### config.mk
export PLATFORM = asap7
export DESIGN_NAME = branch_resolve_unit_flat
export DESIGN_NICKNAME = d
export VERILOG_FILES = /design/src/rtl/branch_resolve_unit_if.sv /design/src/rtl/branch_resolve_unit.sv /design/src/flat_wrapper.sv
export SDC_FILE = /design/constraint.sdc
export NUM_CORES = 1
export LEC_CHECK = 0
export BUFFER_PORTS_ARGS = -buffer_cell BUFx2_ASAP7_75t_R
export CORE_MARGIN = 0.5
export CORE_UTILIZATION = 45
export CORNER = TC
export CTS_BUF_LIST = BUFx4_ASAP7_75t_R BUFx8_ASAP7_75t_R
export DETAILED_ROUTE_END_ITERATION = 7
export PLACE_DENSITY = 0.74
export SLEW_MARGIN = 40
export SYNTH_ARGS = -nofsm -noshare
export SYNTH_HDL_FRONTEND = slang
export SYNTH_SLANG_ARGS = --single-unit
### constraint.sdc
# times in ps, capacitances in fF
create_clock -name clk -period 320 [get_ports clk]
set_clock_uncertainty 15 [all_clocks]
set_input_delay 16 -clock clk [delete_from_list [all_inputs] [get_ports clk]]
set_output_delay 16 -clock clk [all_outputs]
set_load 0.5 [all_outputs]
### src/rtl/branch_resolve_unit_if.sv
// Fetch/decode-side bundle for the branch resolve unit: F and D slot inputs,
// redirect and predictor-training outputs, and the performance counters.
interface branch_resolve_unit_if;
    localparam int unsigned XLEN = 32;

    logic            valid_F;
    logic [XLEN-1:0] PC_F;
    logic            pred_jump_F;
    logic [XLEN-1:0] pred_target_F;
    logic            stall_D;
    logic            flush_D;
    logic            is_branch_D;
    logic            PC_src_D;
    logic [XLEN-1:0] PC_target_D;

    logic            kill_F;
    logic            redirect_valid;
    logic [XLEN-1:0] redirect_pc;
    logic            upd_valid;
    logic            upd_taken;
    logic [XLEN-1:0] upd_pc;
    logic [XLEN-1:0] upd_target;
    logic [XLEN-1:0] br_cnt;
    logic [XLEN-1:0] miss_cnt;

    // Pipeline/driver side.
    modport master (
        output valid_F, PC_F, pred_jump_F, pred_target_F,
        output stall_D, flush_D, is_branch_D, PC_src_D, PC_target_D,
        input  kill_F, redirect_valid, redirect_pc,
        input  upd_valid, upd_taken, upd_pc, upd_target,
        input  br_cnt, miss_cnt
    );

    // Resolve unit side.
    modport slave (
        input  valid_F, PC_F, pred_jump_F, pred_target_F,
        input  stall_D, flush_D, is_branch_D, PC_src_D, PC_target_D,
        output kill_F, redirect_valid, redirect_pc,
        output upd_valid, upd_taken, upd_pc, upd_target,
        output br_cnt, miss_cnt
    );
endinterface

### src/rtl/branch_resolve_unit.sv
// Resolves control transfers in D against the F-stage prediction, redirects
// fetch on a mispredict and trains the predictor. BRU_PERF_CNT_EN adds counters.
module branch_resolve_unit (
    input  logic                  clk,
    input  logic                  rst,
    branch_resolve_unit_if.slave  bus
);
    localparam int unsigned XLEN    = 32;
    localparam int unsigned INSN_SZ = 4;

    typedef enum logic {
        IDLE  = 1'b0,
        REDIR = 1'b1
    } state_e;

    state_e          state_q, state_d;

    logic            d_valid_q, d_valid_d;
    logic [XLEN-1:0] d_pc_q, d_pc_d;
    logic            d_pred_jump_q, d_pred_jump_d;
    logic [XLEN-1:0] d_pred_target_q, d_pred_target_d;

    logic [XLEN-1:0] redirect_pc_q, redirect_pc_d;
    logic            upd_valid_q, upd_valid_d;
    logic            upd_taken_q, upd_taken_d;
    logic [XLEN-1:0] upd_pc_q, upd_pc_d;
    logic [XLEN-1:0] upd_target_q, upd_target_d;

    logic            resolve_c;
    logic            taken_c;
    logic            mispredict_c;
    logic            kill_c;
    logic [XLEN-1:0] correct_pc_c;

    // Resolve decision for the instruction currently in D.
    always_comb begin
        resolve_c    = d_valid_q && !bus.stall_D && !bus.flush_D && (state_q == IDLE);
        taken_c      = bus.is_branch_D && bus.PC_src_D;
        mispredict_c = resolve_c &&
                       ((taken_c && (!d_pred_jump_q || (d_pred_target_q != bus.PC_target_D))) ||
                        (d_pred_jump_q && !taken_c));
        correct_pc_c = taken_c ? bus.PC_target_D : d_pc_q + XLEN'(INSN_SZ);
        kill_c       = mispredict_c || (state_q == REDIR);
    end

    // Next-state, F->D slot and training register updates.
    always_comb begin
        state_d         = state_q;
        d_valid_d       = d_valid_q;
        d_pc_d          = d_pc_q;
        d_pred_jump_d   = d_pred_jump_q;
        d_pred_target_d = d_pred_target_q;
        redirect_pc_d   = redirect_pc_q;
        upd_valid_d     = 1'b0;
        upd_taken_d     = upd_taken_q;
        upd_pc_d        = upd_pc_q;
        upd_target_d    = upd_target_q;

        case (state_q)
            IDLE:    if (mispredict_c) state_d = REDIR;
            REDIR:   state_d = IDLE;
            default: state_d = IDLE;
        endcase

        if (mispredict_c) begin
            redirect_pc_d = correct_pc_c;
        end

        if (resolve_c && (bus.is_branch_D || d_pred_jump_q)) begin
            upd_valid_d  = 1'b1;
            upd_taken_d  = taken_c;
            upd_pc_d     = d_pc_q;
            upd_target_d = bus.PC_target_D;
        end

        if (!bus.stall_D) begin
            d_valid_d       = bus.valid_F;
            d_pc_d          = bus.PC_F;
            d_pred_jump_d   = bus.pred_jump_F;
            d_pred_target_d = bus.pred_target_F;
        end
        // A squashed slot stays empty even while stalled.
        if (bus.flush_D || kill_c) begin
            d_valid_d = 1'b0;
        end
    end

    always_ff @(posedge clk) begin
        if (rst) begin
            state_q         <= IDLE;
            d_valid_q       <= 1'b0;
            d_pc_q          <= '0;
            d_pred_jump_q   <= 1'b0;
            d_pred_target_q <= '0;
            redirect_pc_q   <= '0;
            upd_valid_q     <= 1'b0;
            upd_taken_q     <= 1'b0;
            upd_pc_q        <= '0;
            upd_target_q    <= '0;
        end else begin
            state_q         <= state_d;
            d_valid_q       <= d_valid_d;
            d_pc_q          <= d_pc_d;
            d_pred_jump_q   <= d_pred_jump_d;
            d_pred_target_q <= d_pred_target_d;
            redirect_pc_q   <= redirect_pc_d;
            upd_valid_q     <= upd_valid_d;
            upd_taken_q     <= upd_taken_d;
            upd_pc_q        <= upd_pc_d;
            upd_target_q    <= upd_target_d;
        end
    end

`ifdef BRU_PERF_CNT_EN
    logic [XLEN-1:0] br_cnt_q, br_cnt_d;
    logic [XLEN-1:0] miss_cnt_q, miss_cnt_d;

    // Counters wrap naturally at 2^XLEN.
    always_comb begin
        br_cnt_d   = br_cnt_q;
        miss_cnt_d = miss_cnt_q;
        if (resolve_c && bus.is_branch_D) br_cnt_d = br_cnt_q + XLEN'(1);
        if (mispredict_c)                 miss_cnt_d = miss_cnt_q + XLEN'(1);
    end

    always_ff @(posedge clk) begin
        if (rst) begin
            br_cnt_q   <= '0;
            miss_cnt_q <= '0;
        end else begin
            br_cnt_q   <= br_cnt_d;
            miss_cnt_q <= miss_cnt_d;
        end
    end

    assign bus.br_cnt   = br_cnt_q;
    assign bus.miss_cnt = miss_cnt_q;
`else
    assign bus.br_cnt   = '0;
    assign bus.miss_cnt = '0;
`endif

    assign bus.kill_F         = kill_c;
    assign bus.redirect_valid = (state_q == REDIR);
    assign bus.redirect_pc    = redirect_pc_q;
    assign bus.upd_valid      = upd_valid_q;
    assign bus.upd_taken      = upd_taken_q;
    assign bus.upd_pc         = upd_pc_q;
    assign bus.upd_target     = upd_target_q;
endmodule
### src/flat_wrapper.sv
// flat-port wrapper written by rule: the top's interface ports become plain ports
module branch_resolve_unit_flat 
  (clk, rst, bus_valid_F, bus_PC_F, bus_pred_jump_F, bus_pred_target_F, bus_stall_D, bus_flush_D, bus_is_branch_D, bus_PC_src_D, bus_PC_target_D, bus_kill_F, bus_redirect_valid, bus_redirect_pc, bus_upd_valid, bus_upd_taken, bus_upd_pc, bus_upd_target, bus_br_cnt, bus_miss_cnt);
  branch_resolve_unit_if bus_i ();
  input  logic clk;
  input  logic rst;
  input wire logic [$bits(bus_i.valid_F)-1:0] bus_valid_F;
  input wire logic [$bits(bus_i.PC_F)-1:0] bus_PC_F;
  input wire logic [$bits(bus_i.pred_jump_F)-1:0] bus_pred_jump_F;
  input wire logic [$bits(bus_i.pred_target_F)-1:0] bus_pred_target_F;
  input wire logic [$bits(bus_i.stall_D)-1:0] bus_stall_D;
  input wire logic [$bits(bus_i.flush_D)-1:0] bus_flush_D;
  input wire logic [$bits(bus_i.is_branch_D)-1:0] bus_is_branch_D;
  input wire logic [$bits(bus_i.PC_src_D)-1:0] bus_PC_src_D;
  input wire logic [$bits(bus_i.PC_target_D)-1:0] bus_PC_target_D;
  output wire logic [$bits(bus_i.kill_F)-1:0] bus_kill_F;
  output wire logic [$bits(bus_i.redirect_valid)-1:0] bus_redirect_valid;
  output wire logic [$bits(bus_i.redirect_pc)-1:0] bus_redirect_pc;
  output wire logic [$bits(bus_i.upd_valid)-1:0] bus_upd_valid;
  output wire logic [$bits(bus_i.upd_taken)-1:0] bus_upd_taken;
  output wire logic [$bits(bus_i.upd_pc)-1:0] bus_upd_pc;
  output wire logic [$bits(bus_i.upd_target)-1:0] bus_upd_target;
  output wire logic [$bits(bus_i.br_cnt)-1:0] bus_br_cnt;
  output wire logic [$bits(bus_i.miss_cnt)-1:0] bus_miss_cnt;
  assign bus_i.valid_F = bus_valid_F;
  assign bus_i.PC_F = bus_PC_F;
  assign bus_i.pred_jump_F = bus_pred_jump_F;
  assign bus_i.pred_target_F = bus_pred_target_F;
  assign bus_i.stall_D = bus_stall_D;
  assign bus_i.flush_D = bus_flush_D;
  assign bus_i.is_branch_D = bus_is_branch_D;
  assign bus_i.PC_src_D = bus_PC_src_D;
  assign bus_i.PC_target_D = bus_PC_target_D;
  assign bus_kill_F = bus_i.kill_F;
  assign bus_redirect_valid = bus_i.redirect_valid;
  assign bus_redirect_pc = bus_i.redirect_pc;
  assign bus_upd_valid = bus_i.upd_valid;
  assign bus_upd_taken = bus_i.upd_taken;
  assign bus_upd_pc = bus_i.upd_pc;
  assign bus_upd_target = bus_i.upd_target;
  assign bus_br_cnt = bus_i.br_cnt;
  assign bus_miss_cnt = bus_i.miss_cnt;
  branch_resolve_unit u_core (.clk(clk), .rst(rst), .bus(bus_i));
endmodule
### asap7_excerpts/config.mk
# Some lines of asap7/config.mk
# The design's config.mk overrides what is set with ?=.
export DONT_USE_CELLS          = *x1p*_ASAP7* *xp*_ASAP7*
export DONT_USE_CELLS          += SDF* ICG*
export IO_PLACER_H             ?= M4
export IO_PLACER_V             ?= M5
export PLACE_DENSITY ?= 0.60
export MIN_ROUTING_LAYER       ?= M2
export MIN_CLK_ROUTING_LAYER   ?= M4
export MAX_ROUTING_LAYER       ?= M7
### asap7_excerpts/tech.lef
# Some lines of asap7/lef/asap7_tech_1x_201209.lef
LAYER M2
  TYPE ROUTING ;
  DIRECTION HORIZONTAL ;
  WIDTH 0.018 ;
  PITCH 0.045 0.036 ;
END M2
LAYER M3
  TYPE ROUTING ;
  DIRECTION VERTICAL ;
  PITCH 0.036 ;
  WIDTH 0.018 ;
END M3
LAYER M4
  TYPE ROUTING ;
  DIRECTION HORIZONTAL ;
  PITCH 0.048 ;
  WIDTH 0.024 ;
END M4
LAYER M5
  TYPE ROUTING ;
  DIRECTION VERTICAL ;
  PITCH 0.048 ;
  WIDTH 0.024 ;
END M5
LAYER M6
  TYPE ROUTING ;
  DIRECTION HORIZONTAL ;
  PITCH 0.064 ;
  WIDTH 0.032 ;
END M6
LAYER M7
  TYPE ROUTING ;
  DIRECTION VERTICAL ;
  PITCH 0.064 ;
  WIDTH 0.032 ;
  TYPE ROUTING ;
  DIRECTION VERTICAL ;
END M7
# Some lines of asap7/lef/asap7sc7p5t_28_R_1x_220121a.lef
SITE asap7sc7p5t
  CLASS CORE ;
  SIZE 0.054 BY 0.270 ;
END asap7sc7p5t
### asap7_excerpts/setRC.tcl
# Some lines of asap7/setRC.tcl
# kohm/um and fF/um, for estimates until the routed wires are extracted.
set_layer_rc -layer M2 -resistance 4.62311E-02 -capacitance 1.84542E-01
set_layer_rc -layer M3 -resistance 3.63251E-02 -capacitance 1.53955E-01
set_layer_rc -layer M4 -resistance 2.03083E-02 -capacitance 1.89434E-01
set_layer_rc -layer M5 -resistance 1.93005E-02 -capacitance 1.71593E-01
set_layer_rc -layer M6 -resistance 1.18619E-02 -capacitance 1.76146E-01
set_layer_rc -layer M7 -resistance 1.25311E-02 -capacitance 1.47030E-01
set_wire_rc -signal -resistance 3.23151E-02 -capacitance 1.73323E-01
set_wire_rc -clock -resistance 5.13971E-02 -capacitance 1.44549E-01
### asap7_excerpts/cells.lib
/* Parts of the Liberty data used for synthesis and timing (excerpt, values as in the source). It
   holds, for a selection of cell families, the type with the most total area after synthesis (run
   1). It also covers part of the worst setup path after synthesis (run 1). Delay tables are given
   for some arcs of that path, cut to the rows and columns near its slews and loads. Of an arc's
   conditions, only those that set its delay on the path are kept. All files have the units and
   conditions of the first. Other cells, attributes and tables are omitted. */
/* asap7/lib/NLDM/asap7sc7p5t_INVBUF_RVT_TT_nldm_220122.lib.gz */
library (asap7sc7p5t_INVBUF_RVT_TT_nldm_211120) {
  delay_model : table_lookup;
  capacitive_load_unit (1,ff);
  leakage_power_unit : "1pW";
  time_unit : "1ps";
  voltage_unit : "1V";
  input_threshold_pct_fall : 50;
  input_threshold_pct_rise : 50;
  nom_temperature : 25;
  nom_voltage : 0.7;
  output_threshold_pct_fall : 50;
  output_threshold_pct_rise : 50;
  slew_lower_threshold_pct_fall : 10;
  slew_lower_threshold_pct_rise : 10;
  slew_upper_threshold_pct_fall : 90;
  slew_upper_threshold_pct_rise : 90;
  operating_conditions (PVT_0P7V_25C) {
    process : 1;
    temperature : 25;
    voltage : 0.7;
  }
  lu_table_template (delay_template_7x7_x1) {
    variable_1 : input_net_transition;
    variable_2 : total_output_net_capacitance;
  }
  cell (BUFx2_ASAP7_75t_R) {
    area : 0.0729;
    leakage_power () {
      value : 136.426;
    }
    pin (Y) {
      direction : output;
      function : "A";
    }
    pin (A) {
      direction : input;
      capacitance : 0.534279;
    }
  }
  cell (BUFx6f_ASAP7_75t_R) {
    area : 0.1458;
    pin (Y) {
      direction : output;
      function : "A";
      timing () {
        related_pin : "A";
        timing_sense : positive_unate;
        timing_type : combinational;
        cell_fall (delay_template_7x7_x1) {
          index_1 ("5, 10, 20, 40");
          index_2 ("5.76, 11.52");
          values ( \
            "18.1043, 21.8641", \
            "19.9362, 23.7036", \
            "23.4789, 27.2467", \
            "29.6023, 33.501" \
          );
        }
      }
    }
    pin (A) {
      direction : input;
      capacitance : 1.20287;
    }
  }
}
/* asap7/lib/NLDM/asap7sc7p5t_OA_RVT_TT_nldm_211120.lib.gz */
library (asap7sc7p5t_OA_RVT_TT_nldm_211120) {
  lu_table_template (delay_template_7x7_x1) {
    variable_1 : input_net_transition;
    variable_2 : total_output_net_capacitance;
  }
  cell (OA211x2_ASAP7_75t_R) {
    area : 0.11664;
    leakage_power () {
      value : 158.446;
    }
    pin (Y) {
      direction : output;
      function : "(A1 * B * C) + (A2 * B * C)";
      timing () {
        related_pin : "A2";
        timing_sense : positive_unate;
        timing_type : combinational;
        cell_rise (delay_template_7x7_x1) {
          index_1 ("5, 10, 20");
          index_2 ("1.44, 2.88");
          values ( \
            "25.6202, 29.7488", \
            "26.9436, 31.0814", \
            "29.9906, 34.1595" \
          );
        }
      }
    }
    pin (A1) {
      direction : input;
      capacitance : 0.488092;
    }
    pin (A2) {
      direction : input;
      capacitance : 0.516908;
    }
    pin (B) {
      direction : input;
      capacitance : 0.393812;
    }
    pin (C) {
      direction : input;
      capacitance : 0.404454;
    }
  }
}
/* asap7/lib/NLDM/asap7sc7p5t_SEQ_RVT_TT_nldm_220123.lib */
library (asap7sc7p5t_SEQ_RVT_TT_nldm_220123) {
  lu_table_template (delay_template_7x7) {
    variable_1 : input_net_transition;
    variable_2 : total_output_net_capacitance;
  }
  cell (DFFHQNx1_ASAP7_75t_R) {
    area : 0.2916;
    leakage_power () {
      value : 229.737;
    }
    pin (QN) {
      direction : output;
      function : "IQN";
      timing () {
        related_pin : "CLK";
        timing_sense : non_unate;
        timing_type : rising_edge;
        cell_fall (delay_template_7x7) {
          index_1 ("5, 10");
          index_2 ("2.88, 5.76, 11.52");
          values ( \
            "58.9449, 71.3712, 92.0028", \
            "60.6831, 73.1098, 93.7363" \
          );
        }
      }
    }
    pin (CLK) {
      direction : input;
      capacitance : 0.474736;
    }
    pin (D) {
      direction : input;
      capacitance : 0.558822;
    }
    ff (IQN,IQNN) {
      clocked_on : "CLK";
      next_state : "!D";
    }
  }
}
/* asap7/lib/NLDM/asap7sc7p5t_SIMPLE_RVT_TT_nldm_211120.lib.gz */
library (asap7sc7p5t_SIMPLE_RVT_TT_nldm_211120) {
  lu_table_template (delay_template_7x7_x1) {
    variable_1 : input_net_transition;
    variable_2 : total_output_net_capacitance;
  }
  cell (NAND2x1_ASAP7_75t_R) {
    area : 0.08748;
    leakage_power () {
      value : 91.2355;
    }
    pin (Y) {
      direction : output;
      function : "(!A) + (!B)";
    }
    pin (A) {
      direction : input;
      capacitance : 0.990183;
    }
    pin (B) {
      direction : input;
      capacitance : 0.990331;
    }
  }
  cell (OR3x1_ASAP7_75t_R) {
    area : 0.08748;
    pin (Y) {
      direction : output;
      function : "(A) + (B) + (C)";
      timing () {
        related_pin : "A";
        timing_sense : positive_unate;
        timing_type : combinational;
        cell_fall (delay_template_7x7_x1) {
          index_1 ("10, 20, 40");
          index_2 ("1.44, 2.88");
          values ( \
            "30.3813, 36.3023", \
            "33.2429, 39.1567", \
            "38.7962, 44.7739" \
          );
        }
      }
    }
    pin (A) {
      direction : input;
      capacitance : 0.591509;
    }
    pin (B) {
      direction : input;
      capacitance : 0.553062;
    }
    pin (C) {
      direction : input;
      capacitance : 0.553348;
    }
  }
  cell (XOR2x2_ASAP7_75t_R) {
    area : 0.16038;
    pin (Y) {
      direction : output;
      function : "(A * !B) + (!A * B)";
      timing () {
        related_pin : "B";
        timing_sense : negative_unate;
        timing_type : combinational;
        when : "A";
        cell_rise (delay_template_7x7_x1) {
          index_1 ("5, 10, 20");
          index_2 ("1.44, 2.88");
          values ( \
            "32.5345, 36.3248", \
            "34.2749, 38.0655", \
            "37.7394, 41.5295" \
          );
        }
      }
    }
    pin (A) {
      direction : input;
      capacitance : 0.920837;
    }
    pin (B) {
      direction : input;
      capacitance : 0.972031;
    }
  }
}
; ---- Cells and area after synthesis (run 1), for the excerpt's cell types
[synth_cells_by_type]
columns = lib_cell, n, total_area_um2
row1 = DFFHQNx1, 165, 48.114
row2 = OA211x2, 150, 17.496
row3 = BUFx2, 135, 9.842
row4 = NAND2x1, 108, 9.448
row5 = XOR2x2, 16, 2.566
row6 = OR3x1, 26, 2.274
row7 = BUFx6f, 3, 0.437
row8 = other types (27), 332, 29.102
row9 = total, 935, 119.279

; ---- Cell delays on the worst setup path before layout (run 1)
; Ideal clock, no wire load.
[synth_launch]
path_kind = reg-to-reg
launch_clk_at_ps = 0.0
[synth_path_arcs]
columns = lib_cell, arc, edges, input_slew_ps, load_cap_fF, arc_delay_ps, t_out_ps
row1 = DFFHQNx1, CLK to QN, rise to fall, 0.0, 4.22, 63.0, 63.0
row2 = OR5x1, C to Y, fall to fall, 43.4, 1.20, 53.6, 116.6
row3 = BUFx6f, A to Y, fall to fall, 20.0, 6.36, 23.9, 140.5
row4 = OR3x1, A to Y, fall to fall, 12.0, 2.38, 34.9, 175.3
row5 = BUFx6f, A to Y, fall to fall, 23.0, 8.41, 26.1, 201.5
row6 = OR4x1, B to Y, fall to fall, 14.5, 0.96, 37.7, 239.2
row7 = XOR2x2, B to Y, fall to rise, 15.9, 0.57, 34.0, 273.2
row8 = AO21x1, A2 to Y, rise to rise, 9.7, 0.52, 17.3, 290.5
row9 = OA211x2, A2 to Y, rise to rise, 10.0, 0.56, 24.4, 314.9
[synth_path_end]
t_arrival_ps = 314.9
t_required_ps = 284.8
slack_ps = -30.1

==> results.sh, run 1 <==
export IMPL_hold_viol_final=0
export IMPL_dp_cells=1278
export IMPL_grt_overflow=0
export IMPL_layout_setup_ws_ps=-98.6
export IMPL_drive_gt1_frac=0.601
export IMPL_clock_path_buffers=2
export IMPL_num_antenna_cells=0
export IMPL_cts_buffers=17
export IMPL_status="finished, violations left"
export IMPL_tns_ps=-1938
export IMPL_grt_usage=0.135
export IMPL_port_buffers=203
export IMPL_syn2layout_area_growth_pct=42.9
export IMPL_hold_class="in2reg"
export IMPL_dpl_cell_area_um2=139
export IMPL_drc=0
export IMPL_path_class="reg2out"
export IMPL_rsz0062_at_grt="yes"
export IMPL_vias_per_cell=6.93
export IMPL_wl_m4_um=428
export IMPL_synth_area_um2=119
export IMPL_leakage_nw=167
export IMPL_fmax_mhz=2390
export IMPL_slew_violations=0
export IMPL_dp_final_hpwl_um=2270
export IMPL_syn_avg_cell_area_um2=0.128
export IMPL_drtIter0Drc=332
export IMPL_grt_pass1_wl_um=5120
export IMPL_wl_um=3620
export IMPL_cts_tree="done"
export IMPL_crit_slowest_cell="DFFHQNx1"
export IMPL_io_pins=268
export IMPL_wire_per_inst_um=2.21
export IMPL_crit_required_ps=289
export IMPL_initial_core_util=0.455
export IMPL_final_period_utilization=1.31
export IMPL_synth_ff_type="DFFHQNx1"
export IMPL_final_cells=1637
export IMPL_antenna_left=0
export IMPL_wl_m3_um=1760
export IMPL_maxCapViolations=0
export IMPL_core_area_um2=262
export IMPL_slowest_delay_ps=61
export IMPL_layout_commonest_cell="BUFx2"
export IMPL_grt_pass1_vias=10000
export IMPL_async_reset_ff_frac=0
export IMPL_h_tree_depth=4
export IMPL_ys_seq_elements=165
export IMPL_drt_first_pass_iters=4
export IMPL_design_area_um2=170
export IMPL_ys_types=34
export IMPL_grt_max_degree=132
export IMPL_layout_nets=1608
export IMPL_cts_sinks=165
export IMPL_gp_congestion=0.594
export IMPL_dieArea_um2=299
export IMPL_powerDensity_nw_per_um2=8370
export IMPL_clock_root_buffer="BUFx4"
export IMPL_worstPathCellList="XNOR2x2 > OR4x1 > OR3x1 > OR4x1 > BUFx6f > BUFx12f > AO21x1 > BUFx3"
export IMPL_endpoint_kind="output port"
export IMPL_insertion_delay_ps=82
export IMPL_ir_drop_mv=4.06
export IMPL_violations="negative setup slack"
export IMPL_seq_area_frac_synth=0.403
export IMPL_most_common_layout_cells="BUFx2, DFFHQNx1, OA211x2"
export IMPL_clk_pin_slew_worst_paths_ps=21
export IMPL_post_route_min_period_ps=419
export IMPL_setup_violations=36
export IMPL_slew_headroom=0.446
export IMPL_rows=60
export IMPL_crit_arrival_ps=388
export IMPL_place_ws_ps=-22.9
export IMPL_yosysWarnings=1
export IMPL_worstSetupStartpointType="register"
export IMPL_cp_common_cell="OR4x1"
export IMPL_multi_input_area_um2=55.8
export IMPL_nFillCells=1202
export IMPL_syn_instance_count=935
export IMPL_regArea_um2=48.1
export IMPL_fp_dieH_um=17.3
export IMPL_vias=11300
export IMPL_worst_slew_pin_transition_ps=177
export IMPL_die_x_um=17.3
export IMPL_wl_m2_um=1200
export IMPL_crit_fanout=2
[worst paths after layout]
check / start / to / slack [ps] / cells after the start
max: u_core.d_pred_target_q[16] / bus_kill_F / -99 / 8
min reg2reg: u_core.bus.redirect_pc[10] / u_core.bus.redirect_pc[10] / 45 / 1
min: bus_PC_F[13] / u_core.d_pc_q[13] / 2 / 5
max reg2reg: u_core.d_pred_target_q[16] / u_core.bus.redirect_pc[7] / -65 / 11
[critical path, delay by kind of cell (launching register included)]
kind	cells	cell delay, ps
AND/OR/NAND/NOR	3	125
flip-flops	1	61
XOR/XNOR	1	40
AO/OA/AOI/OAI	1	20
buffers and inverters	3	58
[metrics by stage]
stage	hold WS, ps	util	power [mW]
final	2.05	0.649	1.43
after global routing	-0.325	0.649	1.45
after CTS	-3.78	0.632	1.40
after detailed placement	34.8	0.530	0.867
after global placement	35.3	0.530	0.866
after floorplan	15.8	-	0.810
[registers in the layout (all words and copies together), names as in the netlist]
name	cells
u_core.bus.redirect_pc	32
u_core.bus.redirect_valid	1
u_core.bus.upd_pc	32
u_core.bus.upd_taken	1
u_core.bus.upd_target	32
u_core.bus.upd_valid	1
u_core.d_pc_q	32
u_core.d_pred_jump_q	1
u_core.d_pred_target_q	32
u_core.d_valid_q	1
[timing repair]
item,4_1_cts,5_1_grt
endpoints found under the hold margin,124,44
pin swaps,9,14
setup endpoints to repair,35,36
resized for setup,12,9
cloned,1,1
setup buffers,9,7
hold buffers,265,44
[power by group]
part	switching [mW]	internal (mW)
sequential	0.0176	0.632
combinational	0.115	0.161
clock	0.288	0.212
total	0.421	1.00
[synthesized netlist by cell type (8+ instances only)]
library cell / number / share of area
AND2x2: 9 / 0.0066
AND3x1: 24 / 0.018
AO21x1: 25 / 0.018
AO32x1: 8 / 0.0078
AOI211x1: 10 / 0.015
BUFx2: 135 / 0.083
DFFHQNx1: 165 / 0.40
INVx1: 107 / 0.039
NAND2x1: 108 / 0.079
NOR2x1: 12 / 0.0088
OA211x2: 150 / 0.15
OA21x2: 14 / 0.012
OAI21x1: 16 / 0.016
OR2x2: 36 / 0.026
OR3x1: 26 / 0.019
OR4x1: 13 / 0.011
XNOR2x2: 20 / 0.027
XOR2x2: 16 / 0.022
[cells by family after synthesis]
| family | count (synthesis) | share of synthesized area |
|---|---|---|
| other cells | 1 | 0.000367 |
| flops | 165 | 0.403 |
| simple gates | 248 | 0.189 |
| xor+xnor | 36 | 0.0484 |
| compound gates | 235 | 0.229 |
| buf+inv | 250 | 0.129 |
[area by class of cell]
| type | instances | share of cell area |
|---|---|---|
| Timing Repair Buffer | 629 | 0.290 |
| Clock buffer | 17 | 0.0170 |
| Clock inverter | 15 | 0.0181 |
| Tie cell | 64 | 0.0164 |
| Multi-Input combinational cell | 520 | 0.328 |
| Inverter | 107 | 0.0276 |
| Tap cell | 120 | 0.0205 |
| Sequential cell | 165 | 0.282 |
[metal layers]
| metal | track usage | vias to the layer above | share of wire |
|---|---|---|---|
| M7 | 0 | - | 0 |
| M1 | - | 4179 | - |
| M4 | 0.0369 | 260 | 0.12 |
| M2 | 0.303 | 5863 | 0.33 |
| M6 | 0 | 0 | 0.0017 |
| M5 | 0.0522 | 7 | 0.062 |
| M3 | 0.269 | 1034 | 0.49 |
Note: power is estimated with default switching activity, not from simulation.
==> run 2, diff against run 1 <==
--- a/config.mk
+++ b/config.mk
@@ -12,6 +12,7 @@
 export CTS_BUF_LIST = BUFx4_ASAP7_75t_R BUFx8_ASAP7_75t_R
 export DETAILED_ROUTE_END_ITERATION = 7
 export PLACE_DENSITY = 0.74
+export SETUP_SLACK_MARGIN = 2.0
 export SLEW_MARGIN = 40
 export SYNTH_ARGS = -nofsm -noshare
 export SYNTH_HDL_FRONTEND = slang
==> run 2 against run 1 <==
Compared with the run above: the flow still finishes with violations (negative setup slack); sequential cell count is the same; non-clock buffer count fell by 60; maximum frequency up 6.1%; cell area shrank 3.8%; core utilization shrank 2.5 points; critical path depth down 1; count of clock-buffer cells in the layout rose by 5; clock power decreased by 5.2%; setup slack better by 24 ps.
==> results.sh, run 2 (synthesis results as in run 1) <==
export IMPL_status="finished, violations left"
export IMPL_violations="negative setup slack"
export IMPL_crit_arrival_ps=363
export IMPL_drtIter0Drc=314
export IMPL_r2r_start="u_core.d_pred_target_q[24]"
export IMPL_wire_per_inst_um=2.05
export IMPL_timing_critical_path_from="u_core.d_pred_target_q[24]"
export IMPL_die_x_um=17.3
export IMPL_h_tree_depth=4
export IMPL_cts_buffers=17
export IMPL_r2r_end="u_core.bus.redirect_pc[25]"
export IMPL_worstSetupStartpointType="register"
export IMPL_clock_path_buffers=2
export IMPL_syn2layout_area_growth_pct=37.4
export IMPL_crit_fanout=2
export IMPL_crit_required_ps=289
export IMPL_layout_commonest_cell="BUFx2"
export IMPL_powerDensity_nw_per_um2=8430
export IMPL_vias=10800
export IMPL_nFillCells=1256
export IMPL_core_area_um2=262
export IMPL_maxCapViolations=0
export IMPL_io_pins=268
export IMPL_fmax_mhz=2540
export IMPL_leakage_nw=160
export IMPL_dp_final_hpwl_um=2210
export IMPL_rsz0062_at_grt="yes"
export IMPL_wl_um=3230
export IMPL_grt_pass1_wl_um=4860
export IMPL_clk_pin_slew_worst_paths_ps=18
export IMPL_slew_violations=0
export IMPL_reg2regPathDepth=10
export IMPL_drc=0
export IMPL_port_buffers=203
export IMPL_r2r_slack_ps=-58
export IMPL_drive_gt1_frac=0.585
export IMPL_gp_congestion=0.603
export IMPL_grt_overflow=0
export IMPL_cts_sinks=165
export IMPL_worst_slew_pin_transition_ps=116
export IMPL_grt_pass1_vias=9679
export IMPL_layout_nets=1548
export IMPL_power_mw=1.38
export IMPL_tns_ps=-1295
export IMPL_path_class="reg2out"
export IMPL_hold_viol_final=0
export IMPL_slew_headroom=0.637
export IMPL_vias_per_cell=6.82
export IMPL_hold_class="in2reg"
export IMPL_num_antenna_cells=0
export IMPL_antenna_left=0
export IMPL_endpoint_kind="output port"
export IMPL_crit_path_end="bus_kill_F"
export IMPL_clock_root_buffer="BUFx4"
export IMPL_layout_setup_ws_ps=-74.5
export IMPL_fp_dieH_um=17.3
export IMPL_grt_max_degree=97
export IMPL_grt_usage=0.128
export IMPL_insertion_delay_ps=80
export IMPL_final_period_utilization=1.23
export IMPL_setup_violations=35
export IMPL_initial_core_util=0.455
export IMPL_most_common_layout_cells="BUFx2, DFFHQNx1, OA211x2"
export IMPL_cts_tree="done"
export IMPL_rows=60
export IMPL_ir_drop_mv=3.41
export IMPL_dieArea_um2=299
export IMPL_post_route_min_period_ps=394
export IMPL_drt_first_pass_iters=5
## run 2: timing repair
| item | 4_1_cts | 5_1_grt |
|---|---|---|
| gates resized for setup | 16 | 7 |
| hold endpoints to repair | 119 | 15 |
| setup buffers | 5 | 2 |
| pin swaps | 16 | 4 |
| hold buffers | 250 | 15 |
| endpoints found under the setup margin | 35 | 63 |
| gates cloned | 2 | 0 |
## run 2: layout make-up
| cell class | count | area (um^2) | area share |
|---|---|---|---|
| Tie cell | 64 | 2.80 | 0.0171 |
| Tap cell | 120 | 3.50 | 0.0213 |
| Clock inverter | 10 | 0.875 | 0.00534 |
| Clock buffer | 22 | 3.70 | 0.0226 |
| Timing Repair Buffer | 569 | 44.3 | 0.271 |
| Inverter | 107 | 4.71 | 0.0287 |
| Sequential cell | 165 | 48.1 | 0.294 |
| Multi-Input combinational cell | 520 | 55.9 | 0.341 |
## run 2: stage by stage
stage           util  setup WS, ps  hold WS [ps]  std cells  area, um^2
6_report       0.625         -74.5          3.49       1577         164
5_1_grt        0.625         -84.0        0.0398       1577         164
4_1_cts        0.618         -71.6        0.0570       1560         162
3_5_place_dp   0.527         -22.7          36.5       1271         138
3_3_place_gp   0.527         -18.4          36.4       1271         138
2_1_floorplan      -         -29.1          15.8        998         122
## run 2: per-layer routing
metal,wire (um),vias up,GRT usage
M1,-,4059,-
M2,1150,5568,0.300
M3,1560,928,0.248
M4,382,196,0.0369
M5,135,0,0.0412
M6,0,0,0
M7,0,-,0
## run 2: worst min path at each step
stage                   startpoint                          to  slack [ps]  depth (start not counted)
6_report                       rst  u_core.bus.redirect_pc[14]           3                          5
2_1_floorplan          bus_flush_D            u_core.d_valid_q          16                          2
4_1_cts               bus_PC_F[21]           u_core.d_pc_q[21]        0.06                          5
5_1_grt        bus_PC_target_D[19]   u_core.bus.upd_target[19]        0.04                          4
3_5_place_dp          bus_PC_F[22]           u_core.d_pc_q[22]          37                          2
3_3_place_gp          bus_PC_F[19]           u_core.d_pc_q[19]          36                          2
## run 2: worst max-delay path: stages, from the launching register on
cell and delay (ps):
DFFHQNx1 60, XNOR2x2 39, OR4x1 41, OR3x1 34
OR4x2 51, BUFx6f 21, AO21x1 21, BUFx3 18
## run 2: power breakdown
| part | internal, mW | leakage, nW | total (mW) | switching, mW |
|---|---|---|---|---|
| Clock | 0.236 | 6.04 | 0.474 | 0.238 |
| Sequential | 0.634 | 36.7 | 0.651 | 0.0170 |
| Combinational | 0.151 | 117 | 0.258 | 0.107 |
